==> config.mk <==
export PLATFORM = asap7
export DESIGN_NAME = expr_eval_pipe_flat
export DESIGN_NICKNAME = d
export VERILOG_FILES = /design/src/rtl/expr_eval_if.sv /design/src/rtl/expr_eval_pipe.sv /design/src/flat_wrapper.sv
export SDC_FILE = /design/constraint.sdc
export NUM_CORES = 1
export LEC_CHECK = 0
export CORE_ASPECT_RATIO = 1.75
export CORE_MARGIN = 1.2
export CORE_UTILIZATION = 70
export CORNER = WC
export DETAILED_ROUTE_END_ITERATION = 6
export DONT_BUFFER_PORTS = 1
export PLACE_DENSITY_LB_ADDON = 0.05
export SLEW_MARGIN = 20
export SYNTH_ARGS = -nofsm -noshare
export SYNTH_HDL_FRONTEND = slang
export SYNTH_SLANG_ARGS = --single-unit
==> constraint.sdc <==
# times in ps, capacitances in fF
create_clock -name clk -period 1535 [get_ports clk]
set_clock_uncertainty 15 [all_clocks]
set_input_delay 76.75 -clock clk [delete_from_list [all_inputs] [get_ports clk]]
set_output_delay 76.75 -clock clk [all_outputs]
set_load 1 [all_outputs]
==> src/rtl/expr_eval_if.sv <==
// expr_eval_if: request/result handshake bundle for expr_eval_pipe
interface expr_eval_if #(
  parameter int W = 6,
  parameter int LANES = 4
);
  logic in_valid, in_ready, sgn, clr_acc, out_valid, out_ready;
  logic [2:0] op;
  logic [LANES*W-1:0] a, b, y;
  logic [15:0] txn_count;
  modport master (
    output in_valid, op, sgn, a, b, clr_acc, out_ready,
    input in_ready, out_valid, y, txn_count
  );
  modport slave (
    input in_valid, op, sgn, a, b, clr_acc, out_ready,
    output in_ready, out_valid, y, txn_count
  );
endinterface

==> src/rtl/expr_eval_pipe.sv <==
// expr_eval_pipe: two-stage multi-lane ALU pipeline with per-lane accumulators
module expr_eval_pipe #(
  parameter int W = 6,
  parameter int LANES = 4
) (
  input logic clk,
  input logic rst_n,
  expr_eval_if.slave bus
);
  localparam int N = LANES * W;
  logic s1_valid, s1_sgn, s2_ready, s1_adv, out_valid_q;
  logic [2:0] s1_op;
  logic [N-1:0] s1_a, s1_b, acc, acc_n, res, y_q;
  logic [15:0] txn_q;
  assign s2_ready = !out_valid_q || bus.out_ready;
  assign bus.in_ready = !s1_valid || s2_ready;
  assign s1_adv = s1_valid && s2_ready;
  assign bus.out_valid = out_valid_q;
  assign bus.y = y_q;
  assign bus.txn_count = txn_q;
  for (genvar i = 0; i < LANES; i++) begin : g_lane
    logic [W-1:0] la, lb, base, sra;
    logic signed [W-1:0] sa;
    logic lt, rx;
    assign la = s1_a[i*W +: W];
    assign lb = s1_b[i*W +: W];
    assign sa = $signed(la);
    assign sra = sa >>> lb;
    assign lt = s1_sgn ? ($signed(la) < $signed(lb)) : (la < lb);
    assign rx = ~((^la) ^ (^lb));
    // a clear arriving with the ACC op discards the old value, so the op sees zero
    assign base = bus.clr_acc ? '0 : acc[i*W +: W];
    assign acc_n[i*W +: W] = base + la;
    assign res[i*W +: W] = s1_op == 3'd0 ? la + lb :
                           s1_op == 3'd1 ? la - lb :
                           s1_op == 3'd2 ? ~(la ^ lb) :
                           s1_op == 3'd3 ? (s1_sgn ? sra : la >> lb) :
                           s1_op == 3'd4 ? la << lb :
                           s1_op == 3'd5 ? {{(W-1){1'b0}}, lt} :
                           s1_op == 3'd6 ? {{(W-1){1'b0}}, rx} :
                                           acc_n[i*W +: W];
  end
  // S1: capture the request whenever the stage is free or draining
  always_ff @(posedge clk or negedge rst_n) begin
    if (!rst_n) begin
      s1_valid <= 1'b0;
      s1_op <= '0;
      s1_sgn <= 1'b0;
      s1_a <= '0;
      s1_b <= '0;
    end else if (bus.in_ready) begin
      s1_valid <= bus.in_valid;
      s1_op <= bus.op;
      s1_sgn <= bus.sgn;
      s1_a <= bus.a;
      s1_b <= bus.b;
    end
  end
  // S2: register the computed result; hold while downstream stalls
  always_ff @(posedge clk or negedge rst_n) begin
    if (!rst_n) begin
      out_valid_q <= 1'b0;
      y_q <= '0;
    end else if (s2_ready) begin
      out_valid_q <= s1_valid;
      if (s1_valid) y_q <= res;
    end
  end
  // accumulators advance only when an ACC op moves into S2
  always_ff @(posedge clk or negedge rst_n) begin
    if (!rst_n) acc <= '0;
    else if (s1_adv && s1_op == 3'd7) acc <= acc_n;
    else if (bus.clr_acc) acc <= '0;
  end
  // saturating count of output handshakes
  always_ff @(posedge clk or negedge rst_n) begin
    if (!rst_n) txn_q <= '0;
    else if (out_valid_q && bus.out_ready && txn_q != 16'hFFFF) txn_q <= txn_q + 16'd1;
  end
endmodule
==> src/flat_wrapper.sv <==
// flat-port wrapper written by rule: the top's interface ports become plain ports
module expr_eval_pipe_flat 
#(
  parameter int W = 6,
  parameter int LANES = 4
)
  (clk, rst_n, bus_in_valid, bus_op, bus_sgn, bus_a, bus_b, bus_clr_acc, bus_out_ready, bus_in_ready, bus_out_valid, bus_y, bus_txn_count);
  expr_eval_if #(.W(W), .LANES(LANES)) bus_i ();
  input logic clk;
  input logic rst_n;
  input wire logic [$bits(bus_i.in_valid)-1:0] bus_in_valid;
  input wire logic [$bits(bus_i.op)-1:0] bus_op;
  input wire logic [$bits(bus_i.sgn)-1:0] bus_sgn;
  input wire logic [$bits(bus_i.a)-1:0] bus_a;
  input wire logic [$bits(bus_i.b)-1:0] bus_b;
  input wire logic [$bits(bus_i.clr_acc)-1:0] bus_clr_acc;
  input wire logic [$bits(bus_i.out_ready)-1:0] bus_out_ready;
  output wire logic [$bits(bus_i.in_ready)-1:0] bus_in_ready;
  output wire logic [$bits(bus_i.out_valid)-1:0] bus_out_valid;
  output wire logic [$bits(bus_i.y)-1:0] bus_y;
  output wire logic [$bits(bus_i.txn_count)-1:0] bus_txn_count;
  assign bus_i.in_valid = bus_in_valid;
  assign bus_i.op = bus_op;
  assign bus_i.sgn = bus_sgn;
  assign bus_i.a = bus_a;
  assign bus_i.b = bus_b;
  assign bus_i.clr_acc = bus_clr_acc;
  assign bus_i.out_ready = bus_out_ready;
  assign bus_in_ready = bus_i.in_ready;
  assign bus_out_valid = bus_i.out_valid;
  assign bus_y = bus_i.y;
  assign bus_txn_count = bus_i.txn_count;
  expr_eval_pipe #(.W(W), .LANES(LANES)) u_core (.clk(clk), .rst_n(rst_n), .bus(bus_i));
endmodule
==> asap7_excerpts/config.mk <==
# Excerpt of asap7/config.mk
# A value set with ?= is a default, which the design's own settings replace.
export DONT_USE_CELLS          = *x1p*_ASAP7* *xp*_ASAP7*
export DONT_USE_CELLS          += SDF* ICG*
export IO_PLACER_H             ?= M4
export IO_PLACER_V             ?= M5
export PLACE_DENSITY ?= 0.60
export MIN_ROUTING_LAYER       ?= M2
export MIN_CLK_ROUTING_LAYER   ?= M4
export MAX_ROUTING_LAYER       ?= M7
==> asap7_excerpts/tech.lef <==
# Excerpt of asap7/lef/asap7_tech_1x_201209.lef
LAYER M2
  TYPE ROUTING ;
  DIRECTION HORIZONTAL ;
  WIDTH 0.018 ;
  PITCH 0.045 0.036 ;
END M2
LAYER M3
  TYPE ROUTING ;
  DIRECTION VERTICAL ;
  PITCH 0.036 ;
  WIDTH 0.018 ;
END M3
LAYER M4
  TYPE ROUTING ;
  DIRECTION HORIZONTAL ;
  PITCH 0.048 ;
  WIDTH 0.024 ;
END M4
LAYER M5
  TYPE ROUTING ;
  DIRECTION VERTICAL ;
  PITCH 0.048 ;
  WIDTH 0.024 ;
END M5
LAYER M6
  TYPE ROUTING ;
  DIRECTION HORIZONTAL ;
  PITCH 0.064 ;
  WIDTH 0.032 ;
END M6
LAYER M7
  TYPE ROUTING ;
  DIRECTION VERTICAL ;
  PITCH 0.064 ;
  WIDTH 0.032 ;
  TYPE ROUTING ;
  DIRECTION VERTICAL ;
END M7
# Excerpt of asap7/lef/asap7sc7p5t_28_R_1x_220121a.lef
SITE asap7sc7p5t
  CLASS CORE ;
  SIZE 0.054 BY 0.270 ;
END asap7sc7p5t
==> asap7_excerpts/setRC.tcl <==
# Excerpt of asap7/setRC.tcl
# Resistance in kohm and capacitance in fF, per um of wire. Final timing uses extracted values instead.
set_layer_rc -layer M2 -resistance 4.62311E-02 -capacitance 1.84542E-01
set_layer_rc -layer M3 -resistance 3.63251E-02 -capacitance 1.53955E-01
set_layer_rc -layer M4 -resistance 2.03083E-02 -capacitance 1.89434E-01
set_layer_rc -layer M5 -resistance 1.93005E-02 -capacitance 1.71593E-01
set_layer_rc -layer M6 -resistance 1.18619E-02 -capacitance 1.76146E-01
set_layer_rc -layer M7 -resistance 1.25311E-02 -capacitance 1.47030E-01
set_wire_rc -signal -resistance 3.23151E-02 -capacitance 1.73323E-01
set_wire_rc -clock -resistance 5.13971E-02 -capacitance 1.44549E-01
==> asap7_excerpts/cells.lib <==
/* Parts of the Liberty data used for synthesis and timing (excerpt, values as in the source). It
   holds, for a selection of cell families, the type with the most total area after synthesis (run
   1). Some cells of the worst setup path after layout (run 1) are included. Delay tables are given
   for some arcs of that path, cut to the rows and columns near its slews and loads. Of an arc's
   conditions, only those that set its delay on the path are kept. All files have the units and
   conditions of the first. Other cells, attributes and tables are omitted. */
/* asap7/lib/NLDM/asap7sc7p5t_AO_RVT_SS_nldm_211120.lib.gz */
library (asap7sc7p5t_AO_RVT_SS_nldm_211120) {
  delay_model : table_lookup;
  capacitive_load_unit (1,ff);
  leakage_power_unit : "1pW";
  time_unit : "1ps";
  voltage_unit : "1V";
  nom_temperature : 100;
  nom_voltage : 0.63;
  operating_conditions (PVT_0P63V_100C) {
    process : 1;
    temperature : 100;
    voltage : 0.63;
  }
  lu_table_template (delay_template_7x7_x1) {
    variable_1 : input_net_transition;
    variable_2 : total_output_net_capacitance;
  }
  cell (AO21x1_ASAP7_75t_R) {
    area : 0.08748;
    leakage_power () {
      value : 1595.57;
    }
    pin (Y) {
      direction : output;
      function : "(A1 * A2) + (B)";
      timing () {
        related_pin : "A2";
        timing_sense : positive_unate;
        timing_type : combinational;
        cell_fall (delay_template_7x7_x1) {
          index_1 ("5, 10, 20");
          index_2 ("0.72, 1.44");
          values ( \
            "28.6796, 33.2512", \
            "29.8134, 34.3991", \
            "32.7014, 37.2763" \
          );
        }
      }
    }
    pin (A1) {
      direction : input;
      capacitance : 0.514506;
    }
    pin (A2) {
      direction : input;
      capacitance : 0.528252;
    }
    pin (B) {
      direction : input;
      capacitance : 0.529141;
    }
  }
}
/* asap7/lib/NLDM/asap7sc7p5t_SEQ_RVT_SS_nldm_220123.lib */
library (asap7sc7p5t_SEQ_RVT_SS_nldm_220123) {
  lu_table_template (delay_template_7x7) {
    variable_1 : input_net_transition;
    variable_2 : total_output_net_capacitance;
  }
  cell (DFFASRHQNx1_ASAP7_75t_R) {
    area : 0.37908;
    leakage_power () {
      value : 4004.39;
    }
    pin (QN) {
      direction : output;
      function : "IQN";
      timing () {
        related_pin : "CLK";
        timing_sense : non_unate;
        timing_type : rising_edge;
        cell_fall (delay_template_7x7) {
          index_1 ("10, 20, 40");
          index_2 ("5.76, 11.52");
          values ( \
            "126.286, 158.988", \
            "129.978, 162.66", \
            "136.878, 169.595" \
          );
        }
      }
    }
    pin (CLK) {
      direction : input;
      capacitance : 0.433982;
    }
    pin (D) {
      direction : input;
      capacitance : 0.527811;
    }
    pin (RESETN) {
      direction : input;
      capacitance : 0.704025;
    }
    pin (SETN) {
      direction : input;
      capacitance : 1.02641;
    }
    ff (IQN,IQNN) {
      clear : "!SETN";
      clocked_on : "CLK";
      next_state : "!D";
      preset : "!RESETN";
    }
  }
}
/* asap7/lib/NLDM/asap7sc7p5t_SIMPLE_RVT_SS_nldm_211120.lib.gz */
library (asap7sc7p5t_SIMPLE_RVT_SS_nldm_211120) {
  lu_table_template (delay_template_7x7_x1) {
    variable_1 : input_net_transition;
    variable_2 : total_output_net_capacitance;
  }
  cell (FAx1_ASAP7_75t_R) {
    area : 0.20412;
    pin (CON) {
      direction : output;
      function : "(!A * !B) + (!A * !CI) + (!B * !CI)";
      timing () {
        related_pin : "A";
        timing_sense : negative_unate;
        timing_type : combinational;
        when : "(!B * CI)";
        cell_fall (delay_template_7x7_x1) {
          index_1 ("160, 320");
          index_2 ("0.72, 1.44, 2.88");
          values ( \
            "50.5899, 60.5383, 77.3179", \
            "66.3412, 79.7614, 102.174" \
          );
        }
      }
    }
    pin (SN) {
      direction : output;
      function : "(A * B * !CI) + (A * !B * CI) + (!A * B * CI) + (!A * !B * !CI)";
    }
    pin (A) {
      direction : input;
      capacitance : 1.68142;
    }
    pin (B) {
      direction : input;
      capacitance : 1.83977;
    }
    pin (CI) {
      direction : input;
      capacitance : 1.3961;
    }
  }
  cell (OR3x1_ASAP7_75t_R) {
    area : 0.08748;
    pin (Y) {
      direction : output;
      function : "(A) + (B) + (C)";
      timing () {
        related_pin : "C";
        timing_sense : positive_unate;
        timing_type : combinational;
        cell_fall (delay_template_7x7_x1) {
          index_1 ("10, 20, 40");
          index_2 ("0.72, 1.44, 2.88");
          values ( \
            "44.2832, 49.8127, 58.8612", \
            "46.2898, 51.8108, 60.8392", \
            "49.9615, 55.4759, 64.4735" \
          );
        }
      }
    }
    pin (A) {
      direction : input;
      capacitance : 0.549179;
    }
    pin (B) {
      direction : input;
      capacitance : 0.510903;
    }
    pin (C) {
      direction : input;
      capacitance : 0.511424;
    }
  }
  cell (XNOR2x2_ASAP7_75t_R) {
    area : 0.16038;
    leakage_power () {
      value : 3279.96;
    }
    pin (Y) {
      direction : output;
      function : "(A * B) + (!A * !B)";
    }
    pin (A) {
      direction : input;
      capacitance : 0.902191;
    }
    pin (B) {
      direction : input;
      capacitance : 0.858791;
    }
  }
}
# The excerpt's cells in the synthesized netlist (run 1)
# synth_cells_by_type
cell_type	count	total_area_um2
DFFASRHQNx1	118	44.731
AO21x1	159	13.909
XNOR2x2	76	12.189
FAx1	32	6.532
OR3x1	39	3.412
other types (49)	846	82.873
all cells	1270	163.646

# Worst setup path after layout (run 1), arc by arc
# With extracted wires. A load is pins plus wire; the timer also models wire resistance, so a delay can differ from the table's value at that load.
# layout_launch
path_type	reg-to-reg
launch_clock_arrival_ps	126.8
# layout_arcs
cell_type	arc	edges	wire_delay_in_ps	in_slew_ps	fanout	output_load_fF	arc_delay_ps	t_out_ps
DFFASRHQNx1	CLK -> QN	rise -> fall	0.0	21.1	13	8.87	147.5	274.3
INVx1	A -> Y	fall -> rise	0.9	121.4	12	10.05	112.5	387.7
FAx1	A -> CON	rise -> fall	1.5	168.6	2	2.58	75.0	464.2
MAJx2	C -> Y	fall -> fall	0.2	89.4	1	0.94	59.2	523.6
MAJx2	C -> Y	fall -> fall	0.1	20.4	2	2.49	49.6	573.2
FAx1	CI -> CON	fall -> rise	0.2	28.2	1	1.11	39.6	613.0
XNOR2x2	A -> Y	rise -> fall	0.1	85.2	1	0.59	68.5	681.6
AO21x1	A2 -> Y	fall -> fall	0.0	15.5	2	1.20	34.4	716.0
OR3x1	C -> Y	fall -> fall	0.1	21.0	1	0.66	46.0	762.1
AO21x1	B -> Y	fall -> fall	0.0	19.5	1	0.78	35.2	797.3
OA21x2	A2 -> Y	fall -> fall	0.1	16.0	1	0.62	36.1	833.5
# layout_capture
arrival_ps	833.6
t_required_ps	1636.7
slack_ps	803.1

==> summary.txt, run 1 <==
Run status
  – Status: complete, no violations

Timing
  – Fin. Hold Viols: 0
  – Fmax: 1.37 GHz
  – Headroom to the max-slew limit: 21.2%
  – Final period util: 47.7%
  – Worst-Margin Slew: 252 ps
  – Count of final setup violators: 0
  – Crit path time final: 732 ps
  – RSZ-0062 raised after global routing: false
  – Setup tns final: 0 ps
  – Final Slew Violations: 0

Drt
  – Drt pass-1 iters: 4
  – Post-Route WL: 4.12 mm
  – DRC: 0
  – DRT antenna net count: 0
  – Initial DRC Count: 393
  – Via-to-Cell Ratio: 7.92
  – Vias: 13000
  – WL per Instance: 2.50 µm

Yosys
  – Synth area leader: DFFASRHQNx1
  – Most instantiated library cell after synthesis: AO21x1
  – Main synth FF type: DFFASRHQNx1
  – Yosys cell types: 54
  – Warnings, synthesis: 1
  – Top cell type's share of synthesized area: 27.3%
  – Post-Syn Area per Cell: 0.129 µm²
  – Synthesized cell area: 164 µm²
  – Synth area leaders: DFFASRHQNx1 27%, AO21x1 8.5%, XNOR2x2 7.4%, NOR2x1 5.0%, OA211x2 4.4%
  – Synth Instances: 1270
  – Synth top cells by count: 159 x AO21x1, 118 x DFFASRHQNx1, 104 x INVx1
  – Sequential fraction of the synthesis area: 27.3%
  – Flops & latches, synth: 118
  – Asr flop ratio synth: 100%

Critical path
  – Startpoint types: flip-flop
  – Worst-path cell chain: INVx1 -> FAx1 -> MAJx2 -> MAJx2 -> FAx1 -> XNOR2x2 -> AO21x1 -> OR3x1 -> AO21x1 -> OA21x2
  – Critical Path Fanout Max: 13
  – Critical path class: flip-flop to flip-flop
  – CP Capture Type: flip-flop
  – Max incr delay on CP: 148 ps
  – Slowest CP cell: DFFASRHQNx1
  – Worst path buffer plus inverter count: 1
  – Critical Path RT: 1637 ps
  – Critical path's top delay family: adder cells
  – Worst endpoint data arrival time: 834 ps

Floorplan
  – Core area: 230 µm²
  – Die Width: 14.0 µm
  – Die Footprint: 316 µm²
  – Initial core utilization: 71.2%
  – Row count: 74
  – I/O pin cnt: 99
  – Die height: 22.6 µm

Clock network
  – Clock buffer depth: 2
  – H-Tree Depth: 4
  – CTS tree: done
  – Setup Buffers After CTS: 0
  – Clk sink count: 118
  – Hold_buf cts: 168
  – Worst-Skew Late Latency: 129 ps
  – Num CTS Buffers: 17
  – Clock root cell: BUFx4
  – Worst-path clk slew: 21 ps

Global route
  – Gr usage total: 15.8%
  – Largest net degree at the start of global routing: 115
  – Global-route wire length before repair: 6.29 mm
  – GRT busiest layer: M3
  – M2 Use GR: 29.8%
  – Global route overflow: 0
  – Routing usage on M3: 38.4%
  – M4 GRT Util: 3.54%
  – Number of global-route vias before repair: 11900

Finish
  – Final Util: 79.7%
  – Final std cells w/o fill: 1645
  – Nets@finish: 1573
  – Layout area overhead: 11.9%
  – Ant diodes: 0
  – Share of post-route cells with drive strength above 1: 38.8%

Place
  – Post-detail-place hpwl: 2.77 mm
  – Routability Congestion: 0.578
  – Count of input and output buffers: 0
  – Placed insts: 1442

Power and ir drop
  – Leakage dissipation: 1820 nW
  – Total power: 0.315 mW
  – IR drop worst, VDD: 0.608 mV
  – Power per cell area: 1720 nW/µm²

Run
  – Max_cap viols: 0

Min path
  – Type of the worst min-delay path: input pin to asynchronous set/reset pin
## worst min-delay path, cell delays in order
cell and delay [ps]:
BUFx2 19, BUFx2 24, BUFx2 26, BUFx8 41
## cell families (layout without fill, tap and decap cells)
family	count (synthesis)	after routing	share of synthesized area (%)
xor+xnor	105	105	10.4
simple gates	367	367	20.4
other cells	1	118	0.0267
buf+inv	223	333	9.32
fa+ha+maj	44	44	4.95
compound gates	412	412	27.6
flops	118	118	27.3
## metrics by stage
stage               hold slack (ps)  setup WS [ps]  cell area [µm²]
global route                 -0.120            794              183
floorplan                      33.5            870              169
CTS                            2.56            813              182
detailed placement             36.5            822              164
global placement               36.8            831              164
finish                         7.32            803              183
## cell type report
type / count / area [µm²]
Multi-Input combinational cell: 928 / 104
Fill cell: 1106 / 46.7
Sequential cell: 118 / 44.7
Timing Repair Buffer: 190 / 14.7
Tie cell: 118 / 5.16
Clock buffer: 27 / 5.07
Inverter: 111 / 5.04
Tap cell: 148 / 4.32
Clock inverter: 5 / 0.379
## cell usage in the layout (no fill, tap or decap), types with 35 or more instances in the layout
cell type,Yosys,layout
AND2x2,56,56
AND3x1,36,36
AO21x1,159,159
BUFx2,64,186
DFFASRHQNx1,118,118
INVx1,104,104
NAND2x1,67,67
NOR2x1,93,93
OA211x2,62,62
OA21x2,68,68
OR2x2,35,35
OR3x1,39,39
TIEHIx1,1,118
XNOR2x2,76,76
## sequential cells by signal, summed over array words and instances (netlist names)
| signal | cells |
|---|---|
| u_core.acc | 24 |
| u_core.bus.txn_count | 16 |
| u_core.bus.y | 24 |
| u_core.s1_op | 3 |
| u_core.s1_b | 24 |
| u_core.s1_valid | 1 |
| u_core.s1_a | 24 |
| u_core.bus.out_valid | 1 |
| u_core.s1_sgn | 1 |
## final timing paths
check,depth (start not counted),end,slack (ps),start
hold reg to reg,1,u_core.bus.y[8]$_DFFE_PN0P_,69,u_core.bus.y[8]$_DFFE_PN0P_
hold / removal,4,u_core.bus.y[8]$_DFFE_PN0P_,7,rst_n
min in group clk,5,u_core.s1_valid$_DFFE_PN0P_,11,bus_in_valid
setup reg to reg,10,u_core.bus.y[11]$_DFFE_PN0P_,803,u_core.s1_b[7]$_DFFE_PN0P_
max in group asynchronous,7,u_core.s1_b[8]$_DFFE_PN0P_,1304,rst_n
setup / recovery,10,u_core.bus.y[11]$_DFFE_PN0P_,803,u_core.s1_b[7]$_DFFE_PN0P_
## power by group
group          switching [mW]  internal [mW]
Sequential             0.0156         0.0716
Combinational          0.0684         0.0741
Clock                  0.0297         0.0537
## layer usage
metal	routed length, µm	vias up
M3	2390	1090
M2	1130	7184
M4	462	137
M6	0	0
M7	0	-
M5	130	0
M1	-	4622
Power figures use the tool's default switching activity.
==> run 2: changes to the inputs <==
Settings changed: CORE_UTILIZATION 70 to 59.
Clock period 1535 ps to 650 ps, I/O delays scaled along.
==> run 2 against run 1 <==
Sequential share of layout area shrank 1.3 points. Final cell count is 7.4% higher. Combinational power rose to 2.5 times the previous value. Clock power grew to 2.9 times the previous value. Largest power group unchanged. Power increased to 2.5 times the previous value.
==> summary.txt, run 2 (synthesis gave the netlist of run 1 again) <==
Critical path
  – Critical Path RT: 736 ps (-901 ps)
  – Max incr delay on CP: 93 ps (-54 ps)
  – Most common cell type on the critical path: OR3x1
  – Slowest CP cell: DFFASRHQNx1
  – Worst-path cell chain: OR3x1 -> OA21x2 -> OR3x1 -> OA21x2 -> FAx1 -> XOR2x2 -> XOR2x2 -> AO32x1 -> OR3x1 -> OA211x2 -> AO21x1 -> AO221x1
  – Startpoint types: flip-flop
  – Critical Path Fanout Max: 2 (-11)
  – CP Capture Type: flip-flop
  – Critical path class: flip-flop to flip-flop
  – Worst endpoint data arrival time: 730 ps (-104 ps)
  – Worst R2R Setup Slack: 5 ps (-798 ps)

Run
  – Max_cap viols: 0 (unchanged)

Finish
  – Nets@finish: 1683 (+7.0%)
  – Share of post-route cells with drive strength above 1: 42.9% (+4.1 points)
  – Layout area overhead: 17.9%
  – Final Util: 70.4% (-9.2 points)
  – Ant diodes: 0 (unchanged)
  – Most common cell after layout, fill and taps aside: BUFx2
  – Most frequent cells in the layout: 290 x BUFx2, 159 x AO21x1, 118 x DFFASRHQNx1, 118 x TIEHIx1, 104 x INVx1

Clock network
  – CTS tree: done
  – Worst-Skew Late Latency: 117 ps (-12 ps)
  – Clk sink count: 118 (unchanged)
  – Num CTS Buffers: 17 (unchanged)
  – Clock buffer depth: 2 (unchanged)
  – Clock root cell: BUFx8
  – Worst-path clk slew: 19 ps (-3 ps)
  – Setup Buffers After CTS: 0 (unchanged)
  – H-Tree Depth: 4 (unchanged)

Timing
  – Final period util: 99.2% (+51 points)
  – Worst-Margin Slew: 215 ps (-37.1 ps)
  – Crit path time final: 645 ps (-87.4 ps)
  – Worst Slack Setup Final: 5.49 ps (-798 ps)
  – Count of final setup violators: 0 (unchanged)
  – Setup tns final: 0 ps (unchanged)
  – RSZ-0062 raised after global routing: true
  – Headroom to the max-slew limit: 32.8% (+12 points)
  – Final Slew Violations: 0 (unchanged)
  – Hold_ws: 4.28 ps (-3.04 ps)
  – Fin. Hold Viols: 0 (unchanged)
  – Fmax: 1.55 GHz (+14%)

Drt
  – DRT antenna net count: 0 (unchanged)
  – WL per Instance: 2.46 µm (-1.7%)
  – Initial DRC Count: 315 (-20%)
  – DRC: 0 (unchanged)
  – Drt pass-1 iters: 6 (+2)
  – Vias: 13500 (+3.6%)
  – Via-to-Cell Ratio: 7.64 (-3.6%)
  – Post-Route WL: 4.34 mm (+5.6%)

Floorplan
  – Core area: 274 µm² (+19%)
  – Die height: 24.4 µm (+8.0%)
  – Die Footprint: 366 µm² (+16%)
  – Row count: 81 (+9.5%)
  – Die Width: 15.0 µm (+7.4%)
  – Initial core utilization: 59.7% (-11 points)
  – I/O pin cnt: 99 (unchanged)

Run status
  – Status: complete, no violations

Place
  – Post-detail-place hpwl: 3.11 mm (+12%)
  – Routability Congestion: 0.596 (+3.1%)
  – Count of input and output buffers: 0 (unchanged)
  – DP Worst Slack: 8.53 ps (-813 ps)

Min path
  – Type of the worst min-delay path: input pin to asynchronous set/reset pin

Global route
  – Global route overflow: 0 (unchanged)
  – Number of global-route vias before repair: 12400 (+4.2%)
  – Global-route wire length before repair: 6.60 mm (+5.0%)
  – Largest net degree at the start of global routing: 119 (+3.5%)
  – Gr usage total: 14.3% (-1.5 points)

Power and ir drop
  – Power per cell area: 4160 nW/µm² (+140%)
  – IR drop worst, VDD: 2.19 mV (+260%)
  – Leakage dissipation: 1970 nW (+8.1%)
-- run 2: repair_timing --
action | 4_1_cts | 5_1_grt
endpoints found under the hold margin | 202 | 35
endpoints found under the setup margin | 1 | 1
hold buffers | 224 | 1
pin swaps | 0 | 1
-- run 2: metrics by stage --
| step | cells | area, µm² | power [mW] |
|---|---|---|---|
| after floorplan | 1387 | 169 | 0.497 |
| after global placement | 1510 | 169 | 0.526 |
| after detailed placement | 1510 | 169 | 0.529 |
| after CTS | 1764 | 192 | 0.799 |
| after global routing | 1767 | 193 | 0.827 |
| final | 1767 | 193 | 0.803 |
-- run 2: final timing paths --
| path | endpoint | startpoint | cells past startpoint |
|---|---|---|---|
| min reg2reg | u_core.bus.y[8]$_DFFE_PN0P_ | u_core.bus.y[8]$_DFFE_PN0P_ | 1 |
| max | u_core.bus.y[16]$_DFFE_PN0P_ | u_core.s1_a[12]$_DFFE_PN0P_ | 12 |
| max in group asynchronous | u_core.s1_b[14]$_DFFE_PN0P_ | rst_n | 7 |
| max reg2reg | u_core.bus.y[16]$_DFFE_PN0P_ | u_core.s1_a[12]$_DFFE_PN0P_ | 12 |
| min | u_core.s1_a[6]$_DFFE_PN0P_ | rst_n | 5 |
| min in group clk | u_core.s1_a[16]$_DFFE_PN0P_ | bus_a[16] | 5 |
-- run 2: final cells by class --
type / instances / area [µm²]
Tap cell: 162 / 4.72
Timing Repair Buffer: 300 / 22.9
Clock inverter: 7 / 0.539
Sequential cell: 118 / 44.7
Multi-Input combinational cell: 928 / 104
Clock buffer: 23 / 6.21
Fill cell: 1471 / 81.0
Inverter: 111 / 5.04
Tie cell: 118 / 5.16
-- run 2: power breakdown --
part	total [mW]	internal, mW	switching [mW]
Sequential	0.198	0.169	0.0285
Combinational	0.361	0.183	0.176
Clock	0.244	0.162	0.0820
-- run 2: metal layers --
layer  vias up  track usage (%)  wire length [µm]
M7           -                0                 0
M6           0                0                 0
M5           0             4.02               155
M4         164             2.82               394
M3         933             35.6              2550
M2        7556             26.3              1250
M1        4843                -                 -
-- run 2: critical path: cells and delay by family (launching register included) --
| kind | cells | cell delay [ps] |
|---|---|---|
| adder cells (fa/ha/maj) | 1 | 33 |
| XOR/XNOR | 2 | 98 |
| AND/OR/NAND/NOR | 3 | 144 |
| AO/OA/AOI/OAI | 6 | 245 |
| flip-flops | 1 | 93 |
==> run 3: changes to the inputs <==
Settings changed: SETUP_SLACK_MARGIN set to 30.0.
Clock period 650 ps to 591 ps, I/O delays scaled along.
==> run 3 against run 2 <==
The flow now finishes with violations (setup timing). Largest cell class unchanged. Hold slack improved by 4.6 ps. Global-route usage increased by 0.40 points. Power increased by 14%. Die area unchanged. Core utilization up 3.5 points. First-iteration DRC count is 8.3% higher. Sequential share of layout area is 1.1 points lower. Register-to-register slack lost 57 ps. Critical path depth unchanged. Worst setup slack worse by 57 ps. Combinational power is 17% higher.
==> summary.txt, run 3 (synthesis gave the netlist of run 1 again) <==
Place
  – Routability Congestion: 0.603 (+1.2%)
  – Count of input and output buffers: 0 (unchanged)
  – Post-detail-place hpwl: 3.13 mm (+0.64%)
  – Placed insts: 1546 (+2.4%)
  – Post-DP Area: 172 µm² (+2.0%)

Timing
  – Count of final setup violators: 5 (+5)
  – Crit path time final: 642 ps (-2.01 ps)
  – Final Slew Violations: 0 (unchanged)
  – Worst Slack Setup Final: -51.5 ps (-57.0 ps)
  – Final period util: 109% (+9.6 points)
  – Fmax: 1.56 GHz (+0.31%)
  – Hold_ws: 8.85 ps (+4.58 ps)
  – RSZ-0062 raised after global routing: true
  – Fin. Hold Viols: 0 (unchanged)
  – Headroom to the max-slew limit: 29.3% (-3.4 points)
  – Worst-Margin Slew: 226 ps (+11.0 ps)

Drt
  – DRT antenna net count: 0 (unchanged)
  – M4 wire length: 456 µm (+16%)
  – DRC: 0 (unchanged)
  – Initial DRC Count: 341 (+8.3%)
  – Via-to-Cell Ratio: 7.51 (-1.7%)
  – Drt pass-1 iters: 6 (unchanged)
  – Max layer used: M5
  – Post-Route WL: 4.48 mm (+3.1%)
  – M3 wire len: 2.54 mm (-0.20%)
  – Vias: 14100 (+4.3%)
  – Wire length on M2: 1.30 mm (+3.9%)
  – WL per Instance: 2.39 µm (-2.8%)

Finish
  – Layout area overhead: 23.8%
  – Ant diodes: 0 (unchanged)
  – Share of post-route cells with drive strength above 1: 47.1% (+4.2 points)
  – Most common cell after layout, fill and taps aside: BUFx2
  – Nets@finish: 1788 (+6.2%)
  – Fillers: 1427 (-3.0%)
  – Most frequent cells in the layout: 370 x BUFx2, 159 x AO21x1, 118 x DFFASRHQNx1, 118 x TIEHIx1, 97 x INVx1
  – Final std cells w/o fill: 1874 (+6.1%)
  – Finished Cell Area: 203 µm² (+5.0%)

Floorplan
  – Core area: 274 µm² (unchanged)
  – I/O pin cnt: 99 (unchanged)
  – Initial core utilization: 59.7% (unchanged)
  – Die height: 24.4 µm (unchanged)
  – Die Footprint: 366 µm² (unchanged)
  – Row count: 81 (unchanged)
  – Die Width: 15.0 µm (unchanged)

Critical path
  – Startpoint types: flip-flop
  – Worst endpoint data arrival time: 727 ps (-3 ps)
  – Critical Path Fanout Max: 2 (unchanged)
  – Critical path class: flip-flop to flip-flop
  – CP Capture Type: flip-flop
  – Critical Path RT: 675 ps (-60 ps)

Min path
  – Type of the worst min-delay path: input pin to asynchronous set/reset pin

Power and ir drop
  – Power per cell area: 4520 nW/µm² (+8.6%)
  – Leakage dissipation: 2160 nW (+9.6%)
  – IR drop worst, VDD: 2.11 mV (-3.9%)

Global route
  – Gr usage total: 14.7% (+0.40 points)
  – Global-route wire length before repair: 6.83 mm (+3.5%)
  – Global route overflow: 0 (unchanged)
  – Number of global-route vias before repair: 13100 (+4.9%)
  – Largest net degree at the start of global routing: 119 (unchanged)

Run
  – Max_cap viols: 0 (unchanged)

Clock network
  – Worst-path clk slew: 18 ps (about the same)
  – Clk sink count: 118 (unchanged)
  – Num CTS Buffers: 17 (unchanged)
  – Worst-Skew Late Latency: 115 ps (-2 ps)
  – CTS tree: done
  – H-Tree Depth: 4 (unchanged)
  – Clock buffer depth: 2 (unchanged)
  – Clock root cell: BUFx8

Run status
  – Status: finished, violations left
  – Failing checks: setup timing
run 3: worst paths after layout:
check | from | endpoint | slack (ps) | depth (start not counted)
min in group clk | bus_clr_acc | u_core.acc[15]$_DFFE_PN0P_ | 9 | 5
min | rst_n | u_core.s1_b[11]$_DFFE_PN0P_ | 9 | 5
max reg2reg | u_core.s1_a[12]$_DFFE_PN0P_ | u_core.bus.y[16]$_DFFE_PN0P_ | -51 | 12
max in group asynchronous | rst_n | u_core.s1_a[12]$_DFFE_PN0P_ | 376 | 7
min reg2reg | u_core.bus.y[8]$_DFFE_PN0P_ | u_core.bus.y[8]$_DFFE_PN0P_ | 71 | 1
max | u_core.s1_a[12]$_DFFE_PN0P_ | u_core.bus.y[16]$_DFFE_PN0P_ | -51 | 12
run 3: timing repair:
item                       in CTS  in global routing
gates cloned                    1                  0
pin swaps                      27                 25
setup endpoints to repair      15                 20
hold buffers                  261                  1
hold endpoints to repair      203                 32
setup buffers                  15                 16
run 3: per-layer routing:
layer	vias up	GRT usage, %
M6	0	0
M5	0	4.84
M1	5056	-
M3	1068	35.6
M2	7785	27.7
M4	163	2.72
M7	-	0
run 3: cell type report:
| class | count | area [µm²] | share of cell area [%] |
|---|---|---|---|
| Clock buffer | 23 | 6.34 | 3.13 |
| Clock inverter | 9 | 0.773 | 0.382 |
| Inverter | 111 | 5.19 | 2.56 |
| Multi-Input combinational cell | 928 | 104 | 51.3 |
| Sequential cell | 118 | 44.7 | 22.1 |
| Tap cell | 162 | 4.72 | 2.33 |
| Tie cell | 118 | 5.16 | 2.55 |
| Timing Repair Buffer | 405 | 31.6 | 15.6 |
run 3: worst max-delay path: stages, from the launching register on:
cell and delay [ps]:
DFFASRHQNx1 94, OR3x1 55, OA21x2 39, OR3x1 45
OA21x2 32, FAx1 35, XOR2x2 52, XOR2x2 42
AO32x1 45, OR3x1 44, OA211x2 53, AO21x1 34
AO221x1 43
run 3: metrics by stage:
stage               utilization, %  power (mW)  TNS [ps]  worst slack, ps
finish                        73.9       0.915     -62.6            -51.5
global route                  73.9       0.941      -151            -66.7
CTS                           73.0       0.905     -65.8            -52.2
detailed placement            62.8       0.590     -71.1            -45.7
global placement              62.8       0.587     -43.3            -34.5
floorplan                        -       0.550      -143            -68.7
run 3: power breakdown:
| group | switching, mW | internal (mW) | total (mW) |
|---|---|---|---|
| combinational | 0.203 | 0.217 | 0.422 |
| clock | 0.0958 | 0.184 | 0.280 |
| sequential | 0.0273 | 0.186 | 0.214 |
